$ cat src/rtl/rtmq_pkg.sv
// Shared RTMQ definitions: register/address width, main-memory geometry,
// A-port read latency and the fetch-stage state encoding.
package rtmq_pkg;

    localparam int W_REG = 32;
    localparam int N_MEM = 256;
    localparam int L_MEM = 3;
    localparam int W_ADR = $clog2(N_MEM);

    typedef enum logic [0:0] {
        ST_RUN  = 1'b0,
        ST_HALT = 1'b1
    } if_state_t;

    typedef struct packed {
        logic             vld;
        logic [W_REG-1:0] pc;
    } tag_t;

    // Addresses live modulo the memory depth.
    function automatic logic [W_REG-1:0] mem_wrap(input logic [W_REG-1:0] adr);
        return adr & W_REG'(N_MEM - 1);
    endfunction

    function automatic logic adr_in_range(input logic [W_REG-1:0] adr);
        return (adr & ~W_REG'(N_MEM - 1)) == '0;
    endfunction

endpackage

$ cat src/rtl/rtmq_tag_pipe.sv
// Enable-gated shift register of {valid, pc} tags shadowing the A-port read
// pipeline, with a synchronous flush and asynchronous reset.
module rtmq_tag_pipe
    import rtmq_pkg::*;
#(
    parameter int DEPTH = L_MEM
) (
    input  logic clk,
    input  logic rst,
    input  logic en,
    input  logic flush,
    input  tag_t tag_in,
    output tag_t tag_out
);

    tag_t stage_q [DEPTH];

    // Flush empties every stage; stage 0 still captures the new tag when the
    // memory is enabled in the same cycle (jump), otherwise it clears too (halt).
    always_ff @(posedge clk or posedge rst) begin
        if (rst) begin
            for (int i = 0; i < DEPTH; i++) begin
                stage_q[i] <= '0;
            end
        end else if (flush) begin
            for (int i = 1; i < DEPTH; i++) begin
                stage_q[i] <= '0;
            end
            stage_q[0] <= en ? tag_in : '0;
        end else if (en) begin
            stage_q[0] <= tag_in;
            for (int i = 1; i < DEPTH; i++) begin
                stage_q[i] <= stage_q[i-1];
            end
        end
    end

    assign tag_out = stage_q[DEPTH-1];

endmodule

$ cat src/rtl/rtmq_inst_fetch.sv
// RTMQ instruction fetch: owns the PC, drives the main-memory A port and tags
// returning words with their PC. Define RTMQ_IF_FCNT_EN to add the fetch counter.
module rtmq_inst_fetch
    import rtmq_pkg::*;
#(
    parameter logic [W_REG-1:0] RST_PC = '0
) (
    input  logic             clk,
    input  logic             rst,
    output logic [W_REG-1:0] adr_a,
    output logic             en_a,
    input  logic [W_REG-1:0] dat_a,
    input  logic             stall,
    input  logic             jmp,
    input  logic [W_REG-1:0] jmp_adr,
    input  logic             hlt,
    output logic [W_REG-1:0] ins,
    output logic [W_REG-1:0] ins_pc,
    output logic             ins_vld,
    output logic             err,
    output if_state_t        dbg_state
`ifdef RTMQ_IF_FCNT_EN
    ,
    output logic [W_REG-1:0] fcnt
`endif
);

    // Handshake: ins/ins_pc carry a live instruction while ins_vld is high; it
    // is consumed in a cycle with ins_vld & ~stall, and held unchanged otherwise.

    if_state_t        state_q;
    if_state_t        state_d;
    logic [W_REG-1:0] pc_q;
    logic [W_REG-1:0] tgt;
    logic             jmp_bad;
    logic             halt_entry;
    logic             flush;
    tag_t             tag_s0;
    tag_t             tag_s2;

    always_comb begin
        jmp_bad    = ~adr_in_range(jmp_adr);
        tgt        = jmp_bad ? '0 : jmp_adr;
        adr_a      = jmp ? tgt : pc_q;
        en_a       = ~rst & (jmp | ((state_q == ST_RUN) & ~stall & ~hlt));
        halt_entry = (state_q == ST_RUN) & hlt & ~jmp;
        flush      = jmp | halt_entry;
    end

    always_comb begin
        state_d = state_q;
        case (state_q)
            ST_RUN:  if (hlt && !jmp) state_d = ST_HALT;
            ST_HALT: if (jmp)         state_d = ST_RUN;
            default:                  state_d = ST_RUN;
        endcase
    end

    always_ff @(posedge clk or posedge rst) begin
        if (rst) begin
            state_q <= ST_RUN;
        end else begin
            state_q <= state_d;
        end
    end

    always_ff @(posedge clk or posedge rst) begin
        if (rst) begin
            pc_q <= RST_PC;
        end else if (en_a) begin
            pc_q <= mem_wrap(adr_a + W_REG'(1));
        end
    end

    always_ff @(posedge clk or posedge rst) begin
        if (rst) begin
            err <= 1'b0;
        end else if (jmp && jmp_bad) begin
            err <= 1'b1;
        end
    end

    assign tag_s0 = '{vld: 1'b1, pc: adr_a};

    rtmq_tag_pipe #(
        .DEPTH (L_MEM)
    ) u_tag_pipe (
        .clk     (clk),
        .rst     (rst),
        .en      (en_a),
        .flush   (flush),
        .tag_in  (tag_s0),
        .tag_out (tag_s2)
    );

    assign ins       = dat_a;
    assign ins_vld   = tag_s2.vld;
    assign ins_pc    = tag_s2.pc;
    assign dbg_state = state_q;

`ifdef RTMQ_IF_FCNT_EN
    always_ff @(posedge clk or posedge rst) begin
        if (rst) begin
            fcnt <= '0;
        end else if (ins_vld && !stall) begin
            fcnt <= fcnt + W_REG'(1);
        end
    end
`endif

endmodule

$ cat config.mk
export PLATFORM = ihp-sg13g2
export DESIGN_NAME = rtmq_inst_fetch
export DESIGN_NICKNAME = d
export VERILOG_FILES = /design/src/rtl/rtmq_pkg.sv /design/src/rtl/rtmq_tag_pipe.sv /design/src/rtl/rtmq_inst_fetch.sv
export SDC_FILE = /design/constraint.sdc
export NUM_CORES = 1
export LEC_CHECK = 0
export BUFFER_PORTS_ARGS = -buffer_cell sg13g2_buf_2
export CAP_MARGIN = 25
export CORE_MARGIN = 25
export CORE_UTILIZATION = 37
export CTS_BUF_LIST = sg13g2_buf_8
export CTS_CLUSTER_SIZE = 6
export DETAILED_ROUTE_END_ITERATION = 8
export MAX_ROUTING_LAYER = Metal4
export PLACE_DENSITY = 0.78
export SYNTH_ARGS = -nofsm -noshare
export SYNTH_HDL_FRONTEND = slang
export SYNTH_SLANG_ARGS = --single-unit
$ cat constraint.sdc
create_clock -name clk -period 1.14 [get_ports clk]
set_clock_uncertainty 0.05 [all_clocks]
set_input_delay 0.114 -clock clk [delete_from_list [all_inputs] [get_ports clk]]
set_output_delay 0.114 -clock clk [all_outputs]
set_load 0.1 [all_outputs]
# --- Word-level counts from Yosys, hierarchy flattened ---
# Index checks and enable logic that the tools add are counted.
# Widths: inputs -> output; s select.
op_classes:
  mul: 0
  n_div: 0
  eq_ne: 0
  n_reduce_logical: 5
  mux: 8
  magnitude_cmp: 0
  n_addsub: 1
  n_shift: 0
  bitwise: 13
ops:
  columns: ["op", "count"]
  rows:
  - ["$mux 99", 2]
  - ["$mux 32", 2]
  - ["$mux 33", 1]
  - ["$logic_not 32->1", 1]
  - ["$add 8x1->8 const B", 1]
  - ["$not 1->1", 6]
  - ["$and 1x1->1", 5]
  - ["$logic_and 1x1->1", 2]
  - ["$mux 1", 2]
  - ["$or 1x1->1", 2]
  - ["$pmux 1 s2", 1]
  - ["$reduce_bool 2->1", 1]
  - ["$logic_not 1->1", 1]
word_totals:
  wordCells: 36
  mem_count: 0
  out_inout_bits: 100
  latchBits: 0
  in_bits: 69
  romBits: 0
  mem_bits_rw: 0
  reg_bits: 109

# --- Depth between registers and ports, before layout ---
# Gate-level depths: netlist (run 1).
logic_depth:
  depth_word: 7
  depth_mapped: 8

# --- Cells and area by module ---
# From an unflattened synthesis (run 1), not the netlist that was laid out.
hier_totals:
  hier_cells: 609
  area_unflattened_um2: 10519.9
modules_own_cells:
  columns: ["mod", "area_per_inst_um2", "instances", "cells_each", "seq_area_each_um2"]
  rows:
  - ["rtmq_tag_pipe", 8730.9, 1, 458, 4849.9]
  - ["rtmq_inst_fetch", 1789.0, 1, 151, 489.9]

# --- Least setup slack after synthesis (run 1) ---
# Ideal clock, no wire load.
synth_timing:
  kind: "input -> register"
  start: "input jmp_adr[22]"
  end: "register pc_q[1]"
  t_required_ps: 946
  t_arrival_ps: 1800
  n_path_buf: 0
  path_slack_ps: -854
  setup_ps: 144
  path_stages: 6
  path_cell_list: "nor4_1 and4_2 nand3_1 o21ai_1 o21ai_1 o21ai_1"
synth_between:
  elab_chain_cells: 4
synth_lines:
  columns: ["item", "line_no", "text"]
  rows:
  - ["start, declared", "rtmq_inst_fetch.sv:15", "input logic [W_REG-1:0] jmp_adr,"]
  - ["$logic_not 32->1", "rtmq_pkg.sv:26", "return (adr & ~W_REG'(N_MEM - 1)) == '0;"]
  - ["$mux 32", "rtmq_inst_fetch.sv:43", "tgt = jmp_bad ? '0 : jmp_adr;"]
  - ["$mux 32", "rtmq_inst_fetch.sv:44", "adr_a = jmp ? tgt : pc_q;"]
  - ["via adr_a[0]", "rtmq_inst_fetch.sv:10", "output logic [W_REG-1:0] adr_a,"]
  - ["$add 8x1->8", "rtmq_inst_fetch.sv:71", "pc_q <= mem_wrap(adr_a + W_REG'(1));"]
  - ["end signal, assigned", "rtmq_inst_fetch.sv:71", null]
  - ["end, declared", "rtmq_inst_fetch.sv:33", "logic [W_REG-1:0] pc_q;"]
# The timed path passes the listed nets, and every way through them passes these cells.
# A chain may end at the register's enable or synchronous reset.

# --- Worst setup path in the final report (run 1) ---
layout_timing:
  start: "input jmp_adr[22]"
  end: "output adr_a[1]"
layout_between:
  elab_chain_cells: 3
layout_lines:
  columns: ["item", "line_no"]
  rows:
  - ["$logic_not 32->1", "rtmq_pkg.sv:26"]
  - ["$mux 32", "rtmq_inst_fetch.sv:43"]
  - ["$mux 32", "rtmq_inst_fetch.sv:44"]
  - ["end, declared", "rtmq_inst_fetch.sv:10"]
# Every way passes these cells.

==> results of run 1 <==
[layout by cell type (no fill, tap or decap), types with 4 or more instances in the layout]
master	instances
sg13g2_buf_8	28
sg13g2_nor4_2	6
sg13g2_o21ai_1	20
sg13g2_a21oi_2	6
sg13g2_nand4_1	6
sg13g2_and4_1	4
sg13g2_nand3_1	10
sg13g2_nand2_1	53
sg13g2_a21oi_1	20
sg13g2_nor2b_1	4
sg13g2_buf_1	51
sg13g2_buf_2	54
sg13g2_inv_1	14
sg13g2_tielo	48
sg13g2_dfrbpq_1	36
sg13g2_buf_16	10
[state kept, by name (all words and copies together), names as in the netlist]
name / count
err: 1
u_tag_pipe.tag_out: 9
u_tag_pipe.stage_q: 18
pc_q: 8
dbg_state: 1
[report_power, final]
group	switching (mW)	total, mW	internal (mW)
clock network	0.358	0.956	0.597
logic	0.567	0.822	0.256
registers	0.0174	1.83	1.81
[routing by layer]
metal	up-vias	routed length (µm)	GRT usage [%]	part of all wire [%]
Metal2	887	5710	14.3	56
Metal3	48	4210	8.57	41
Metal5	-	0	-	0
Metal4	0	291	0.0766	2.8
Metal1	1080	-	-	-
[stage by stage]
step           setup slack (ps)  hold WS [ps]  util [%]  total power, mW  instances
4_1_cts                    -139           113      52.0             3.56        393
2_1_floorplan              -801           196         -             2.61        347
6_report                   -142           172      54.7             3.61        401
3_3_place_gp               -209           178      47.2             2.55        361
3_5_place_dp               -267           178      47.2             2.56        361
5_1_grt                    -220           179      54.7             3.73        401
[worst max path at each step]
| stage | depth (start not counted) | start | to | slack (ps) |
|---|---|---|---|---|
| after CTS | 8 | jmp_adr[8] | adr_a[1] | -140 |
| final | 8 | jmp_adr[22] | adr_a[1] | -140 |
| after global placement | 8 | jmp_adr[24] | pc_q[5] | -210 |
| after global routing | 8 | jmp_adr[22] | adr_a[6] | -220 |
| after detailed placement | 8 | jmp_adr[15] | pc_q[5] | -270 |
| after floorplan | 6 | jmp_adr[8] | u_tag_pipe.stage_q[66] | -800 |
[kinds of logic (layout without fill, tap and decap cells)]
| family | count (synthesis) | count (layout) |
|---|---|---|
| AO/OA/AOI/OAI | 52 | 52 |
| flip-flops | 37 | 37 |
| XOR/XNOR | 2 | 2 |
| other | 1 | 48 |
| AND/OR/NAND/NOR | 96 | 96 |
| buffers and inverters | 112 | 166 |
[repair_timing]
item | CTS | global route
gates resized for setup | 22 | 26
setup buffers | 17 | 8
cloned | 0 | 0
endpoints found under the hold margin | 0 | 0
setup endpoints to repair | 18 | 29
pin swaps | 16 | 8
[final cells by class]
class / instances / area (µm²)
fill: 595 / 4790
sequential: 37 / 1810
timing repair buffer: 137 / 1810
multi-input combinational: 150 / 1470
tie: 48 / 348
clock buffer: 9 / 212
inverter: 13 / 103
clock inverter: 7 / 38.1
[critical path: cells and delay by family]
kind                   cells  cell delay, ps
AND/OR/NAND/NOR            3             540
buffers and inverters      4             390
AO/OA/AOI/OAI              1              80
==> implementation parameters, run 1 <==
Parameter                              Value

Layout
  Layout cell share with drive strength beyond 1    30.2%
  Post-route cell area    5790 µm²
  Layout overhead on the synthesized area    43.7%
  Antenna cells    0
  # nets final    465

Detailed routing
  Post-route antenna net violation count    0
  First-pass iteration count of the detailed router    5
  Routed vias    2,015
  Count of routing violations after the opening detailed-route iteration    80
  Wire length per cell    25.5 µm
  Total routed wirelength    10,200 µm
  Drt drc    0
  Via count normalized by instance count    5.02

Synth
  Post-synthesis share of cell area spent on xor and xnor gates    0.720%
  Gate Count Post-Synth    300
  Simple logic cell fraction of the synthesized area    21.8%
  Library cell with the highest instance count after synthesis    sg13g2_buf_1
  Number of warnings printed during yosys synthesis    1
  Combinational family with the most area after synthesis    simple AND/OR/NAND/NOR gates
  Post-synthesis area per instance    13.4 µm²
  Cell variety after synth    26
  Ranking of synthesized cells by area    sg13g2_dfrbpq_1 45%, sg13g2_buf_1 18%, sg13g2_nand2_1 10%
  Area share of the largest cell type after synthesis    45.0%
  Multiplexer fraction of the synthesized cell area    0%
  Most frequent cells after synthesis    99 x sg13g2_buf_1, 56 x sg13g2_nand2_1, 37 x sg13g2_dfrbpq_1, 24 x sg13g2_a21oi_1, 20 x sg13g2_o21ai_1
  Flip-flop cell with the highest count after synthesis    sg13g2_dfrbpq_1
  Sequential cell area fraction in the yosys report    45.0%
  Cell type with the largest total area after synthesis    sg13g2_dfrbpq_1
  Total standard cell area after synthesis    4030 µm²
  Number of storage elements in the synthesis netlist    37
  Compound-Gate Fraction of Synth Area    12.5%

Power and ir drop
  Power density normalized to cell area    623 nW/µm²
  Max VDD drop    3130 µV
  Cell leakage power    344 nW

Worst hold path
  Hold Crit Endpoint    u_tag_pipe.stage_q[98]
  Classification of the worst-slack hold path    input port to flop
  Hold Crit Start    hlt
  Number of instances on the worst hold path    3

Die
  Vertical die dimension    154 µm
  I/O Pins    169
  Number of rows in the core area    27
  Starting density of the core    38.1%
  Well-Tap Cells    0
  Die area    23,800 µm²
  Core footprint    10,600 µm²
  Die Span X    154 µm

Place
  Area after DPL    4990 µm²
  Final HPWL DP    8150 µm
  Port-buffer cells    56
  Gpl congestion    0.751

STA
  Slew of the pin with the lowest slew margin    219 ps
  Final count of pins violating max slew    0
  Final hold violations    0
  Period Utilization, post-route    112%
  Final Setup Violations    18
  Setup repair after global routing missed its margin    true
  Highest achievable clock rate    0.780 GHz
  Relative slew slack    91.3%
  Sum of negative setup slack    -1560 ps
  Min Tclk post-route    1280 ps
  Pins over their fanout limit    0
  Final worst-path setup slack    -142 ps

Critical path
  Critical path fanouts, max    4
  Terminus of the critical flop-to-flop path    pc_q[0]
  Crit path DAT    1120 ps
  Nature of the critical path endpoint    output pin
  Source of the worst register-to-register timing path    dbg_state
  Ordered cell list for the critical path    buf_8 -> nor4_2 -> and4_2 -> nand3_1 -> buf_1 -> o21ai_1 -> buf_2 -> buf_16
  Reg2reg setup slack    -20 ps
  Kind of critical path    input port to output pin
  Critical-path top delay cell    sg13g2_and4_2
  Critical path data required time    980 ps
  Startpoint type of the worst setup path    input port
  CP peak stage delay    210 ps
  Number of cells traversed by the worst register-to-register path    9

Global route
  Global route overflow    0
  Initial antenna violation count    0
  Via count of the first global-routing pass    2,135
  Maximum number of pins on one net before global-route repair    9
  Total routing usage reported by global routing    7.72%
  Wire length of the first global-routing pass    14,700 µm

Run
  Number of maximum-capacitance constraint violations    0

Clock network
  CTS tree    done
  Worst-Skew Late Latency    170 ps
  Clock-pin slew of the registers on the worst-case setup and hold paths    30 ps
  Root buffer selected by CTS    sg13g2_buf_8
  Number of sinks on the clock net    37
  Max Root-Sink Buffers    2
  Post-CTS Hold Fix Bufs    0
  Number of buffers added by the clock tree synthesis step    9
  H-Tree Depth    3

Status
  Outcome    finished with violations
  Failing checks    setup timing
(Power assumes the default switching activity.)
==> run 2, diff against run 1 <==
Settings changed: CORE_UTILIZATION 37 to 41, PLACE_DENSITY 0.78 to 0.82.
Clock period 1.14 ns to 1.4 ns, I/O delays scaled along.
==> run 2 against run 1 <==
The flow now finishes without violations. Clock-buffer cell count stayed put. Hold slack worse by 36 ps. Die area is 6.6% lower. Critical path type unchanged. Non-clock buffer count is 39 lower. Setup slack better by 190 ps. First-iteration DRC count is 41% higher.
==> implementation parameters, run 2 (synthesis results as in run 1) <==
Parameter                              Value

Die
  Die area    22,200 µm² (-6.6%)
  Starting density of the core    43.3% (+5.3 points)
  Vertical die dimension    149 µm (-3.4%)
  I/O Pins    169 (unchanged)
  Core footprint    9300 µm² (-12%)
  Well-Tap Cells    0 (unchanged)
  Die Span X    149 µm (-3.4%)
  Number of rows in the core area    25 (-7.4%)

Critical path
  Startpoint type of the worst setup path    input port
  Number of cells traversed by the worst register-to-register path    8 (-1)
  Source of the worst register-to-register timing path    dbg_state
  Critical path data required time    1210 ps (+230 ps)
  Kind of critical path    input port to output pin
  Reg2reg setup slack    270 ps (+290 ps)
  Crit path DAT    1160 ps (+40 ps)
  Critical path fanouts, max    3 (-1)
  Terminus of the critical flop-to-flop path    pc_q[7]
  Nature of the critical path endpoint    output pin

Detailed routing
  Routed length on Metal2    5000 µm (-13%)
  Count of routing violations after the opening detailed-route iteration    113 (+41%)
  Routed vias    1,903 (-5.6%)
  First-pass iteration count of the detailed router    4 (-1)
  Total routed wirelength    9170 µm (-10%)
  Wire length per cell    25.3 µm (-0.56%)
  Drt drc    0 (unchanged)
  Detailed-routed wire length on Metal4    296 µm (+1.7%)
  Amount of wire on Metal3 after detailed routing    3870 µm (-8.0%)
  Via count normalized by instance count    5.26 (+4.6%)
  Post-route antenna net violation count    0 (unchanged)

STA
  Setup repair after global routing missed its margin    true
  Final worst-path setup slack    46.5 ps (+188 ps)
  Final count of pins violating max slew    0 (unchanged)
  Min Tclk post-route    1350 ps
  Period Utilization, post-route    96.7%
  Final Setup Violations    0 (-18)
  Slew of the pin with the lowest slew margin    244 ps (+25.5 ps)
  Final hold violations    0 (unchanged)
  Highest achievable clock rate    0.739 GHz
  Sum of negative setup slack    0 ps (+1560 ps)
  Pins over their fanout limit    0 (unchanged)
  Relative slew slack    90.3% (-1.0 points)

Place
  Final HPWL DP    7760 µm (-4.8%)
  Gpl congestion    0.695 (-7.4%)
  Worst slack, placed    -50.7 ps (+216 ps)
  Port-buffer cells    56 (unchanged)

Layout
  Layout overhead on the synthesized area    23.9%
  Multi-input logic area    1420 µm² (-3.2%)
  Most frequent cells in the layout    56 x sg13g2_nand2_1, 56 x sg13g2_buf_2, 48 x sg13g2_tielo
  Flip-flop count of the largest register after layout    18 (unchanged)
  Util after Layout    53.7% (-1.0 points)
  Layout cell share with drive strength beyond 1    24.3% (-5.9 points)
  Fill cells    545 (-8.4%)
  # nets final    426 (-8.4%)
  Largest reg by FF count    u_tag_pipe.stage_q
  Antenna cells    0 (unchanged)
  Storage element area    1810 µm² (unchanged)

Power and ir drop
  Share of power burned in the clock network    27.4% (+0.9 points)
  Combinational cell fraction of total power    20.0% (-2.8 points)
  Sequential Power Share    52.6% (+1.9 points)
  Cell leakage power    295 nW (-14%)
  Switching share of power    26.2% (+0.034 points)
  Power density normalized to cell area    567 nW/µm² (-9.0%)
  Sw Pwr    0.740 mW (-21%)
  Max VDD drop    4230 µV (+35%)
  Total internal power    2.09 mW (-22%)

Clock network
  Clock-pin slew of the registers on the worst-case setup and hold paths    30 ps (about the same)
  Max Root-Sink Buffers    2 (unchanged)
  H-Tree Depth    3 (unchanged)
  CTS tree    done
  Worst-Skew Late Latency    170 ps (about the same)
  Number of buffers added by the clock tree synthesis step    9 (unchanged)
  Root buffer selected by CTS    sg13g2_buf_8
  Number of sinks on the clock net    37 (unchanged)

Global route
  Total routing usage reported by global routing    7.82% (+0.094 points)
  Wire length of the first global-routing pass    13,500 µm (-8.2%)
  Global route overflow    0 (unchanged)
  Maximum number of pins on one net before global-route repair    9 (unchanged)
  Initial antenna violation count    0 (unchanged)
  Via count of the first global-routing pass    2,001 (-6.3%)

Worst hold path
  Hold Crit Endpoint    dbg_state
  Hold Crit Start    hlt
  Classification of the worst-slack hold path    input port to flop
  Number of instances on the worst hold path    3 (unchanged)

Run
  Number of maximum-capacitance constraint violations    0 (unchanged)

Status
  Outcome    complete, no violations
==> run 2: power by group through the flow <==
stage	Sequential (mW)	Combinational [mW]	Clock [mW]
detailed placement	1.50	0.556	0
floorplan	1.50	0.608	0
finish	1.49	0.567	0.776
global route	1.49	0.598	0.841
global placement	1.50	0.548	0
CTS	1.49	0.557	0.790
==> run 2: worst max-delay path by stage <==
stage / depth (start not counted) / startpoint / slack [ps] / endpoint
3_5_place_dp: 9 / jmp_adr[26] / -50 / pc_q[1]
6_report: 8 / jmp_adr[8] / 50 / adr_a[4]
2_1_floorplan: 6 / jmp_adr[8] / -570 / u_tag_pipe.stage_q[66]
3_3_place_gp: 8 / jmp_adr[26] / 20 / adr_a[4]
5_1_grt: 8 / jmp_adr[8] / -30 / adr_a[4]
4_1_cts: 7 / jmp_adr[15] / 10 / adr_a[7]
==> run 2: layout make-up <==
cell class,count,area share (%)
Multi-Input combinational cell,150,28.5
Timing Repair Buffer,98,21.6
Clock inverter,7,0.763
Inverter,13,1.64
Clock buffer,9,4.25
Tie cell,48,6.98
Sequential cell,37,36.4
==> run 2: timing repair <==
action,CTS,global route
pin swaps,1,3
hold buffers,0,0
hold endpoints to repair,0,0
setup buffers,1,4
gates resized for setup,0,3
setup endpoints to repair,4,7
==> run 2: worst max-delay path, stage by stage <==
cell	delay, ps
sg13g2_buf_2	60
sg13g2_nor4_2	160
sg13g2_and4_2	230
sg13g2_nand3_1	110
sg13g2_buf_2	110
sg13g2_o21ai_1	110
sg13g2_buf_2	140
sg13g2_buf_16	100
==> run 2: metal layers <==
layer | GRT usage [%] | share of wire, % | vias to the layer above
Metal2 | 14.4 | 55 | 848
Metal4 | 0.125 | 3.2 | 0
Metal3 | 8.69 | 42 | 53
Metal1 | - | - | 1002
Metal5 | - | 0 | -
==> run 2: through the flow <==
stage                     total power [mW]  cells  hold slack, ps  instance area (µm²)
after floorplan                       2.11    347             210                 4400
after global placement                2.05    341             224                 4700
after detailed placement              2.06    341             226                 4700
after CTS                             2.83    358             127                 4950
after global routing                  2.93    362             133                 4990
final                                 2.83    362             136                 4990
